File: src/rtl/srbank_arbiter.sv
// rtl/srbank_arbiter.sv - two-requester round-robin sequencer owning a WIDTH-bit SR storage bank
// Converts D/T/JK/SR operations into per-bit set/reset drives and applies them one transaction at a time.
module srbank_arbiter #(
   parameter int WIDTH = 4
) (
   input  logic             clk,
   input  logic             rst,
   input  logic             req0,
   input  logic [1:0]       op0,
   input  logic [WIDTH-1:0] a0,
   input  logic [WIDTH-1:0] b0,
   output logic             ack0,
   input  logic             req1,
   input  logic [1:0]       op1,
   input  logic [WIDTH-1:0] a1,
   input  logic [WIDTH-1:0] b1,
   output logic             ack1,
   output logic [WIDTH-1:0] q,
   output logic             busy,
   output logic             err,
   input  logic             err_clr,
   output logic             last_grant
);

   typedef enum logic [1:0] {
      S_IDLE  = 2'd0,
      S_APPLY = 2'd1,
      S_ACK   = 2'd2
   } state_t;

   localparam logic [1:0] OP_D  = 2'b00;
   localparam logic [1:0] OP_T  = 2'b01;
   localparam logic [1:0] OP_JK = 2'b10;
   localparam logic [1:0] OP_SR = 2'b11;

   state_t           state_q, state_d;
   logic [1:0]       op_q, op_d;
   logic [WIDTH-1:0] a_q, a_d;
   logic [WIDTH-1:0] b_q, b_d;
   logic [WIDTH-1:0] q_q, q_d;
   logic             gnt_q, gnt_d;
   logic             last_grant_q, last_grant_d;
   logic             busy_q, busy_d;
   logic             err_q, err_d;
   logic             ack0_q, ack0_d;
   logic             ack1_q, ack1_d;

   logic [WIDTH-1:0] s_vec;
   logic [WIDTH-1:0] r_vec;
   logic             pick;
   logic             err_set;

   // Per-bit set/reset drives derived from the latched operation and the current bank.
   always_comb begin
      s_vec = '0;
      r_vec = '0;
      case (op_q)
         OP_D: begin
            s_vec = a_q;
            r_vec = ~a_q;
         end
         OP_T: begin
            s_vec = a_q & ~q_q;
            r_vec = a_q & q_q;
         end
         OP_JK: begin
            s_vec = a_q & ~q_q;
            r_vec = b_q & q_q;
         end
         OP_SR: begin
            s_vec = a_q;
            r_vec = b_q;
         end
         default: begin
            s_vec = '0;
            r_vec = '0;
         end
      endcase
   end

   always_comb begin
      state_d      = state_q;
      op_d         = op_q;
      a_d          = a_q;
      b_d          = b_q;
      q_d          = q_q;
      gnt_d        = gnt_q;
      last_grant_d = last_grant_q;
      busy_d       = busy_q;
      ack0_d       = 1'b0;
      ack1_d       = 1'b0;
      err_set      = 1'b0;
      pick         = 1'b0;

      case (state_q)
         S_IDLE: begin
            busy_d = 1'b0;
            if (req0 || req1) begin
               pick         = (req0 && req1) ? ~last_grant_q : req1;
               gnt_d        = pick;
               last_grant_d = pick;
               op_d         = pick ? op1 : op0;
               a_d          = pick ? a1  : a0;
               b_d          = pick ? b1  : b0;
               busy_d       = 1'b1;
               state_d      = S_APPLY;
            end
         end
         S_APPLY: begin
            // S=R=1 falls into the hold term, so a conflicting bit keeps its value.
            q_d     = (q_q & ~(r_vec & ~s_vec)) | (s_vec & ~r_vec);
            err_set = (op_q == OP_SR) && |(a_q & b_q);
            state_d = S_ACK;
         end
         S_ACK: begin
            ack0_d  = ~gnt_q;
            ack1_d  = gnt_q;
            busy_d  = 1'b0;
            state_d = S_IDLE;
         end
         default: begin
            busy_d  = 1'b0;
            state_d = S_IDLE;
         end
      endcase

      err_d = (err_q && !err_clr) || err_set;
   end

   always_ff @(posedge clk or posedge rst) begin
      if (rst) begin
         state_q      <= S_IDLE;
         op_q         <= '0;
         a_q          <= '0;
         b_q          <= '0;
         q_q          <= '0;
         gnt_q        <= 1'b0;
         last_grant_q <= 1'b1;
         busy_q       <= 1'b0;
         err_q        <= 1'b0;
         ack0_q       <= 1'b0;
         ack1_q       <= 1'b0;
      end else begin
         state_q      <= state_d;
         op_q         <= op_d;
         a_q          <= a_d;
         b_q          <= b_d;
         q_q          <= q_d;
         gnt_q        <= gnt_d;
         last_grant_q <= last_grant_d;
         busy_q       <= busy_d;
         err_q        <= err_d;
         ack0_q       <= ack0_d;
         ack1_q       <= ack1_d;
      end
   end

   assign q          = q_q;
   assign busy       = busy_q;
   assign err        = err_q;
   assign ack0       = ack0_q;
   assign ack1       = ack1_q;
   assign last_grant = last_grant_q;

endmodule

File: config.mk
export PLATFORM = ihp-sg13g2
export DESIGN_NAME = srbank_arbiter
export DESIGN_NICKNAME = d
export VERILOG_FILES = /design/src/rtl/srbank_arbiter.sv
export SDC_FILE = /design/constraint.sdc
export NUM_CORES = 1
export LEC_CHECK = 0
export ABC_CLOCK_PERIOD_IN_PS = 2000
export BUFFER_PORTS_ARGS = -buffer_cell sg13g2_buf_1
export CAP_MARGIN = 25
export CORE_AREA = 24 24 87 90
export DETAILED_ROUTE_END_ITERATION = 8
export DIE_AREA = 0 0 111 114
export PLACE_DENSITY = 0.8
export SLEW_MARGIN = 10
export SYNTH_ARGS = -nofsm -noshare
export SYNTH_HDL_FRONTEND = slang
export SYNTH_SLANG_ARGS = --single-unit
File: constraint.sdc
create_clock -name clk -period 2 [get_ports clk]
set_input_delay 0.1 -clock clk [delete_from_list [all_inputs] [get_ports clk]]
set_output_delay 0.1 -clock clk [all_outputs]
set_load 0.005 [all_outputs]
==> results of run 1 <==
==> kinds of logic (layout without fill, tap and decap cells) <==
family / count (synthesis) / count (layout)
compound gates: 44 / 44
flops: 22 / 22
buf+inv: 19 / 63
simple gates: 28 / 28
==> worst max-delay path: cells and delay by family, from the launching register on <==
family          cells  cell delay (ns)
compound gates      2             0.16
simple gates        2             0.34
flops               1             0.21
buf+inv             1             0.21
==> synthesized netlist by cell type (all sizes together) <==
cell type  instances  area [sq um]
a21o               5          63.5
a21oi              5          61.7
a221oi             3          43.5
a22oi             13           141
and2               2          18.1
and3               2          25.4
buf                5           109
dfrbpq            22          1080
inv               14          79.8
nand2              6          43.5
nand2b             4          36.3
nand3              1          9.07
nand4              7          76.2
nor2               1          10.9
nor2b              4          43.5
o21ai             18           163
or2                1          10.9
==> metrics by stage <==
step / total power [W] / worst slack, ns / std cells / util (%)
after global placement: 0.00145 / 1.04 / 150 / 58.1
after floorplan: 0.00139 / 1.26 / 113 / -
after CTS: 0.00162 / 0.944 / 157 / 59.6
after global routing: 0.00172 / 0.843 / 157 / 59.6
after detailed placement: 0.00148 / 0.962 / 150 / 58.1
final: 0.00161 / 0.939 / 157 / 59.6
==> state kept, by name (all words and copies together) (netlist names) <==
| register | count |
|---|---|
| err | 1 |
| ack1 | 1 |
| gnt_q | 1 |
| state_q | 2 |
| b_q | 4 |
| ack0 | 1 |
| last_grant | 1 |
| a_q | 4 |
| q | 4 |
| op_q | 2 |
| busy | 1 |
==> worst paths after layout <==
kind | start | end | slack (ns) | depth (start not counted)
max | state_q[0]$_DFFE_PP0P_ | q[0]$_DFFE_PP0P_ | 0.94 | 5
min | err_clr | err$_DFF_PP0_ | 0.08 | 2
max reg2reg | state_q[0]$_DFFE_PP0P_ | q[0]$_DFFE_PP0P_ | 0.94 | 5
min reg2reg | gnt_q$_DFFE_PP0P_ | ack0$_DFF_PP0_ | 0.27 | 1
max in group asynchronous | rst | q[2]$_DFFE_PP0P_ | 1.39 | 4
min in group asynchronous | rst | a_q[3]$_DFFE_PP0P_ | 0.13 | 2
==> per-layer routing <==
layer   track usage [%]  vias to the layer above  share of wire, %
Metal5                0                        -              0.11
Metal4            0.463                        2               4.4
Metal3             6.82                       34                46
Metal2             11.3                      433                49
Metal1                -                      511                 -
==> cell type report <==
| type | count | share of cell area, % |
|---|---|---|
| clock buffer | 5 | 2.00 |
| multi-input combinational | 72 | 33.0 |
| timing repair buffer | 42 | 13.5 |
| inverter | 14 | 3.52 |
| sequential | 22 | 47.6 |
| clock inverter | 2 | 0.480 |
==> placed cells by master (no fill, tap or decap), drive strengths merged <==
cell / instances
buf: 47
dfrbpq: 22
o21ai: 18
inv: 16
a22oi: 13
nand4: 7
nand2: 6
a21o: 5
a21oi: 5
nand2b: 4
nor2b: 4
a221oi: 3
and3: 2
and2: 2
nor2: 1
or2: 1
nand3: 1
==> power by group <==
part           internal [W]  switching (W)
clock network     0.0000529      0.0000868
registers          0.000872       0.000117
logic              0.000215       0.000261
==> impl_metrics.tcl, run 1 <==
set metrics [dict create \
    run_status "finished, final reports clean" \
    start_util_pct 53.0 \
    synth_cells 113 \
    drt_wl_total_um 3780 \
    mappedNetlistArea_sq_um 2010 \
    timing.hold.ws_ns 0.0762 \
    final_hold_vios 0 \
    cp-start-kind "register" \
    n_antenna_cell 0 \
    synth-simple-area-share_pct 13.6 \
    ys_types 21 \
    track_usage_pct 4.49 \
    ff_latch_area_sq_um 1080 \
    clock-root-buffer "buf_2" \
    area_delta_synth_final_pct 12.5 \
    postSynthNetCount 138 \
    core_area_sq_um 3800 \
    fill_cells 213 \
    first_global_vias 995 \
    critPathArrivalTime_ns 1.12 \
    grt_start_max_net_pins 9 \
    holdBufCountCts 0 \
    layout_worst_path_cycle_share_pct 53.0 \
    type_of_the_setup_path_with_the_least_slack "register to register" \
    max_freq_mhz 943 \
    finalSetupTns_ns 0 \
    finalCriticalPeriod_ns 1.06 \
    cts_resized 0 \
    clock_sink_count 22 \
    finalMaxSlewViolations 0 \
    vias_per_cell 6.24 \
    post_synth_xor_area_fraction_pct 0 \
    vdd.ir_drop.worst_v 0.00536 \
    well_tap_count 0 \
    slew_headroom_pct 91.8 \
    maximum_clock_skew_at_final_layout_ns 0.00505 \
    metal3RoutedLength_um 1740 \
    drc 0 \
    first_pass_iters 4 \
    compound_gate_portion_of_the_synthesized_area_pct 23.5 \
    clockBufferDepth 2 \
    io_pins 34 \
    synthMuxAreaShare_pct 0 \
    setup_viol 0 \
    drt_first_iter_violations 97 \
    row_count 16 \
    gpl.final_weighted_congestion 0.496 \
    layout.cell_area.non_filler_sq_um 2270 \
    cell_pwr_density_nw_per_um2 708 \
    synth.yosys.seq_area_share_pct 53.5 \
    setup.worst_path.end_class "register" \
    worst_path_max_delay_cell "dfrbpq_1" \
    detail_route.wl_per_cell_um 24.1 \
    metal2Wirelength_um 1870 \
    nets 182 \
    detailroute.wirelength.metal4_um 165 \
    multi_input_area_sq_um 748 \
    hold_path.class "input pin to register" \
    cts_setup_buffers 0 \
    crit_path_cell_trace "nor2b_2 > buf_1 > nand4_1 > o21ai_1 > a221oi_1" \
    avgSynthCellArea_sq_um 17.8 \
    grt_antenna_before_repair 0 \
    first_pass_grt_wire_length_um 6120 \
    leakagePower_nw 106 \
    synth_comb_area_leader "compound AO/OA/AOI/OAI gates" \
    postRouteAntennaNets 0 \
    drv_fanout 0 \
    crit_path_max_fanout 8 \
    port_buffers 33 \
    post_route_cells_drive_above_1_share_pct 10.2 \
    chipWidth_um 111 \
    worst_path_largest_cell_delay_ns 0.21 \
    ys_ff_latch 22 \
    yosys_warnings 1 \
    design.die.area_sq_um 12700 \
    drv.max_cap_violation_count 0 \
    globalRouteOverflowTotal 0 \
    tritoncts "built" \
    detailedPlacementHpwl_um 3040 \
    cts_made_buffers 5 \
    source_to_sink_clock_delay_at_the_later_pin_of_the_worst_skew_pair_ns 0.19 \
    clock_tree.htree_level_count 2 \
    die-height_um 114 \
    timing_worst_slew_pin_value_ns 0.206 \
    crit_required_ns 2.06 \
    cts.clk_slew.worst_paths_ns 0.06 \
    vias 980 \
    unrepaired_setup_endpoints_after_global_routing "false" \
    placed_cell_area_sq_um 2210 \
]
Power figures use the tool's default switching activity.
==> run 2: changes to the inputs <==
==> config.mk (replaced) <==
export PLATFORM = ihp-sg13g2
export DESIGN_NAME = srbank_arbiter
export DESIGN_NICKNAME = d
export VERILOG_FILES = /design/src/rtl/srbank_arbiter.sv
export SDC_FILE = /design/constraint.sdc
export NUM_CORES = 1
export LEC_CHECK = 0
export ABC_CLOCK_PERIOD_IN_PS = 900
export BUFFER_PORTS_ARGS = -buffer_cell sg13g2_buf_1
export CAP_MARGIN = 25
export CORE_MARGIN = 24
export CORE_UTILIZATION = 47
export DETAILED_ROUTE_END_ITERATION = 8
export PLACE_DENSITY = 0.77
export SLEW_MARGIN = 10
export SYNTH_ARGS = -nofsm -noshare
export SYNTH_HDL_FRONTEND = slang
export SYNTH_SLANG_ARGS = --single-unit
==> constraint.sdc (replaced) <==
create_clock -name clk -period 0.9 [get_ports clk]
set_input_delay 0.045 -clock clk [delete_from_list [all_inputs] [get_ports clk]]
set_output_delay 0.045 -clock clk [all_outputs]
set_load 0.005 [all_outputs]
==> run 2 against run 1 <==
  * Critical path depth is the same
  * Worst setup slack got worse by 0.89 ns
  * Via count increased by 0.41%
  * Register-to-register slack worse by 0.89 ns
  * Core utilization is 0.38 points higher
  * Die area rose by 1.7%
  * Critical endpoint is now q[1]$_DFFE_PP0P_
  * Worst hold slack worse by 0.050 ns
  * Highest routed layer is now Metal4
  * Clock-buffer cell count did not move
  * Cell count grew 1.9%
  * First-iteration DRC count grew 7.2%
  * Power is 140% higher
==> impl_metrics.tcl, run 2 (synthesized netlist as in run 1, its figures left out) <==
set metrics [dict create \
    port_buffers 33 \
    maximum_clock_skew_at_final_layout_ns 0.00449 \
    clock_sink_count 22 \
    vias_per_cell 6.15 \
    finalMaxSlewViolations 0 \
    worst_path_largest_cell_delay_ns 0.21 \
    design.die.area_sq_um 12900 \
    finalSetupTns_ns 0 \
    post_route_cells_drive_above_1_share_pct 14.4 \
    drv_fanout 0 \
    die-height_um 113 \
    postRouteAntennaNets 0 \
    start_util_pct 51.0 \
    setup_ws_ns 0.0514 \
    comb_power_share_pct 32.3 \
    power_switching_share_pct 29.4 \
    core_area_sq_um 3950 \
    cell_pwr_density_nw_per_um2 1600 \
    clock_tree.htree_level_count 2 \
    cts.clk_slew.worst_paths_ns 0.06 \
    drv.max_cap_violation_count 0 \
    first_global_vias 1019 \
    final_hold_vios 0 \
    hold_path.class "input pin to register" \
    tritoncts "built" \
    area_delta_synth_final_pct 17.6 \
    detail_route.wl_per_cell_um 25.6 \
    run_status "finished, final reports clean" \
    detailroute.wirelength.metal4_um 100 \
    type_of_the_setup_path_with_the_least_slack "register to register" \
    max_freq_mhz 1180 \
    drt_first_iter_violations 104 \
    p_seq_share_pct 59.1 \
    vias 984 \
    finalCriticalPeriod_ns 0.849 \
    crit_required_ns 0.98 \
    grt_antenna_before_repair 0 \
    most_frequent_cells_in_the_layout "39 x buf_1, 20 x dfrbpq_1, 18 x o21ai_1" \
    chipWidth_um 113 \
    critPathArrivalTime_ns 0.93 \
    routed.top_layer "Metal4" \
    crit_path_cell_trace "nor2b_2 > buf_8 > nand4_1 > o21ai_1 > a221oi_1" \
    nets 185 \
    leakagePower_nw 112 \
    cp-start-kind "register" \
    first_pass_grt_wire_length_um 6360 \
    globalRouteOverflowTotal 0 \
    timing_worst_slew_pin_value_ns 0.220 \
    detailedPlacementHpwl_um 3280 \
    pre_cts_ws_ns 0.0620 \
    cts_setup_buffers 0 \
    metal2Wirelength_um 2140 \
    total_switching_power_w 0.00111 \
    first_pass_iters 4 \
    crit_path_max_fanout 8 \
    slew_headroom_pct 91.2 \
    setup_viol 0 \
    share_clk_of_total_power_pct 8.5 \
    layout_worst_path_cycle_share_pct 94.3 \
    well_tap_count 0 \
    grt_start_max_net_pins 9 \
    vdd.ir_drop.worst_v 0.0150 \
    metal3RoutedLength_um 1860 \
    io_pins 34 \
    power_report.internal_total_w 0.00268 \
    unrepaired_setup_endpoints_after_global_routing "false" \
    clock-root-buffer "buf_2" \
    source_to_sink_clock_delay_at_the_later_pin_of_the_worst_skew_pair_ns 0.20 \
    row_count 16 \
    setup.worst_path.end_class "register" \
    track_usage_pct 4.66 \
    mostFrequentLayoutCell "buf_1" \
    drc 0 \
    drt_wl_total_um 4100 \
    n_antenna_cell 0 \
    gpl.final_weighted_congestion 0.501 \
    cts_made_buffers 5 \
    worst_path_max_delay_cell "dfrbpq_2" \
    clockBufferDepth 2 \
]
-- run 2: worst paths after layout --
| check | from | cells after the start | to | slack (ns) |
|---|---|---|---|---|
| worst min-delay path | b1[1] | 3 | b_q[1]$_DFFE_PP0P_ | 0.03 |
| worst max register to register | state_q[0]$_DFFE_PP0P_ | 5 | q[1]$_DFFE_PP0P_ | 0.05 |
| worst min register to register | gnt_q$_DFFE_PP0P_ | 1 | ack0$_DFF_PP0_ | 0.28 |
| worst max-delay path | state_q[0]$_DFFE_PP0P_ | 5 | q[1]$_DFFE_PP0P_ | 0.05 |
| min in group asynchronous | rst | 2 | a_q[3]$_DFFE_PP0P_ | 0.08 |
| max in group asynchronous | rst | 3 | b_q[0]$_DFFE_PP0P_ | 0.53 |
-- run 2: metal layers --
metal,global-route usage (%),vias up
Metal5,0,-
Metal4,0,0
Metal2,11.7,448
Metal3,7.43,20
Metal1,-,516
-- run 2: final cells by class --
class	count	area [sq um]
Multi-Input combinational cell	72	748
Sequential cell	22	1080
Fill cell	209	1580
Clock inverter	2	10.9
Inverter	14	79.8
Timing Repair Buffer	45	403
Clock buffer	5	45.4
-- run 2: metrics by stage --
stage	util, %	total power [W]	hold WS (ns)	instances	instance area [sq um]
detailed placement	58.0	0.00346	0.191	152	2290
global route	60.0	0.00403	0.00613	160	2370
finish	60.0	0.00379	0.0267	160	2370
CTS	59.8	0.00377	0.0279	160	2360
global placement	58.0	0.00338	0.192	152	2290
floorplan	-	0.00308	0.126	113	2010
-- run 2: power groups by stage --
| stage | Combinational (W) | Sequential [W] | Clock [W] |
|---|---|---|---|
| 2_1_floorplan | 0.000906 | 0.00218 | 0 |
| 3_3_place_gp | 0.00116 | 0.00222 | 0 |
| 3_5_place_dp | 0.00120 | 0.00225 | 0 |
| 4_1_cts | 0.00122 | 0.00223 | 0.000327 |
| 5_1_grt | 0.00137 | 0.00229 | 0.000369 |
| 6_report | 0.00122 | 0.00224 | 0.000324 |
-- run 2: worst max-delay path: cells and delay by family, from the launching register on --
kind,cells,cell delay [ns]
AND/OR/NAND/NOR,2,0.26
flip-flops,1,0.21
AO/OA/AOI/OAI,2,0.16
buffers and inverters,1,0.10
-- run 2: timing repair --
| item | 4_1_cts | 5_1_grt |
|---|---|---|
| hold buffers | 1 | 0 |
| setup endpoints to repair | 0 | 3 |
| hold endpoints to repair | 1 | 0 |
| gates resized for setup | 0 | 3 |
==> run 3: changes to the inputs <==
--- a/config.mk
+++ b/config.mk
@@ -11,7 +11,7 @@
 export CORE_MARGIN = 24
 export CORE_UTILIZATION = 47
 export DETAILED_ROUTE_END_ITERATION = 8
-export PLACE_DENSITY = 0.77
+export PLACE_DENSITY = 0.74
 export SLEW_MARGIN = 10
 export SYNTH_ARGS = -nofsm -noshare
 export SYNTH_HDL_FRONTEND = slang
==> run 3 against run 2 <==
  * Critical path depth did not move
  * Non-clock buffer count increased by 9
  * Worst setup slack got worse by 0.0088 ns
  * Clock-buffer cell count is the same
  * Largest cell class unchanged
==> impl_metrics.tcl, run 3 (synthesized netlist as in run 1, its figures left out) <==
set metrics [dict create \
    run_status "finished, final reports clean" \
    clockBufferDepth 2 \
    core_area_sq_um 3950 \
    setup.worst_path.end_class "register" \
    vias 995 \
    final_power_w 0.00381 \
    crit_path_max_delay_family "simple AND/OR/NAND/NOR gates" \
    grt_start_max_net_pins 9 \
    max_freq_mhz 1170 \
    vdd.ir_drop.worst_v 0.0111 \
    post_route_cells_drive_above_1_share_pct 13.0 \
    crit_path_max_fanout 7 \
    chipWidth_um 113 \
    crit_path_cell_trace "nor2b_2 > buf_8 > nand4_1 > o21ai_1 > a221oi_1" \
    detailedPlacementHpwl_um 3350 \
    drc 0 \
    critical_path.n_buffers_inverters 1 \
    cp-start-kind "register" \
    first_pass_grt_wire_length_um 6350 \
    clock-root-buffer "buf_2" \
    setup_ws_ns 0.0427 \
    row_count 16 \
    detail_route.wl_per_cell_um 24.1 \
    area_delta_synth_final_pct 20.3 \
    unrepaired_setup_endpoints_after_global_routing "true" \
    finalSetupTns_ns 0 \
    drv_fanout 0 \
    worst_path_largest_cell_delay_ns 0.21 \
    r2r_start "state_q[0]$_DFFE_PP0P_" \
    cell_pwr_density_nw_per_um2 1570 \
    first_global_vias 1021 \
    slew_headroom_pct 91.3 \
    layout_worst_path_cycle_share_pct 95.3 \
    source_to_sink_clock_delay_at_the_later_pin_of_the_worst_skew_pair_ns 0.20 \
    die-height_um 113 \
    cts_made_buffers 5 \
    finalMaxSlewViolations 0 \
    hold_path.class "input pin to register" \
    leakagePower_nw 107 \
    mostFrequentLayoutCell "buf_1" \
    port_buffers 33 \
    setup_viol 0 \
    vias_per_cell 5.89 \
    gpl.final_weighted_congestion 0.513 \
    timing.critical_path.from "state_q[0]$_DFFE_PP0P_" \
    design.die.area_sq_um 12900 \
    n_antenna_cell 0 \
    crit_required_ns 0.97 \
    drv.max_cap_violation_count 0 \
    fill_cells 215 \
    worst_path_max_delay_cell "dfrbpq_2" \
    clock_sink_count 22 \
    track_usage_pct 4.61 \
    grt_antenna_before_repair 0 \
    nets 194 \
    clock_tree.htree_level_count 2 \
    type_of_the_setup_path_with_the_least_slack "register to register" \
    start_util_pct 51.0 \
    globalRouteOverflowTotal 0 \
    io_pins 34 \
    most_frequent_cells_in_the_layout "48 x buf_1, 21 x dfrbpq_1, 18 x o21ai_1" \
    final_hold_vios 0 \
    maximum_clock_skew_at_final_layout_ns 0.00709 \
    well_tap_count 0 \
    holdCritStartpoint "b1[1]" \
    drt_first_iter_violations 86 \
    timing_worst_slew_pin_value_ns 0.219 \
    first_pass_iters 7 \
    cts.clk_slew.worst_paths_ns 0.07 \
    finalCriticalPeriod_ns 0.857 \
    pre_cts_ws_ns 0.0119 \
    critPathArrivalTime_ns 0.93 \
    postRouteAntennaNets 0 \
    tritoncts "built" \
    drt_wl_total_um 4070 \
]
[run 3: changes by cell type in the layout (fill, tap and decap cells not counted)]
cell / before / now
buf_1: 39 / 48
buf_4: 0 / 1
buf_8: 4 / 3
dfrbpq_1: 20 / 21
dfrbpq_2: 2 / 1
[run 3: worst register-to-register path, stage by stage, from the launching register on]
cell	delay, ns
dfrbpq_2	0.21
nor2b_2	0.15
buf_8	0.11
nand4_1	0.11
o21ai_1	0.07
a221oi_1	0.09
[run 3: power breakdown]
group | internal, W | switching (W)
logic | 0.000638 | 0.000623
registers | 0.00194 | 0.000291
clock network | 0.000118 | 0.000200
total | 0.00270 | 0.00111
[run 3: path summary, 6_finish.rpt]
kind | to | slack [ns] | cells after the start
worst max-delay path | q[0]$_DFFE_PP0P_ | 0.04 | 5
worst min-delay path | b_q[1]$_DFFE_PP0P_ | 0.04 | 3
worst max register to register | q[0]$_DFFE_PP0P_ | 0.04 | 5
worst min register to register | ack0$_DFF_PP0_ | 0.29 | 1
max in group asynchronous | ack0$_DFF_PP0_ | 0.53 | 3
min in group asynchronous | b_q[3]$_DFFE_PP0P_ | 0.08 | 2
[run 3: layer usage]
layer | share of wire (%) | GRT usage (%) | wire length [um] | vias to the layer above
Metal3 | 45 | 7.09 | 1850 | 25
Metal1 | - | - | - | 537
Metal2 | 52 | 11.9 | 2110 | 433
Metal5 | 0 | 0 | 0 | -
Metal4 | 2.7 | 0 | 112 | 0
[run 3: what timing repair did]
item                                   in CTS  in global routing
setup buffers                               2                  8
endpoints found under the hold margin       1                  0
resized for setup                           0                  1
hold buffers                                1                  0
setup endpoints to repair                   1                 13
pin swaps                                   0                  3
[run 3: final cells by class]
cell class	instances	area (sq um)	area share, %
flip-flops and latches	22	1080	44.6
clock inverters	2	10.9	0.449
inverters	14	79.8	3.30
repair buffers	54	459	19.0
multi-input cells	72	748	30.9
clock buffers	5	45.4	1.87
[run 3: stage by stage]
step	std cells	hold WS [ns]	utilization [%]	cell area, sq um
floorplan	113	0.126	-	2010
global placement	151	0.192	57.6	2280
detailed placement	151	0.201	57.6	2280
CTS	161	0.0327	59.8	2360
global route	169	0.0194	61.4	2420
finish	169	0.0394	61.4	2420
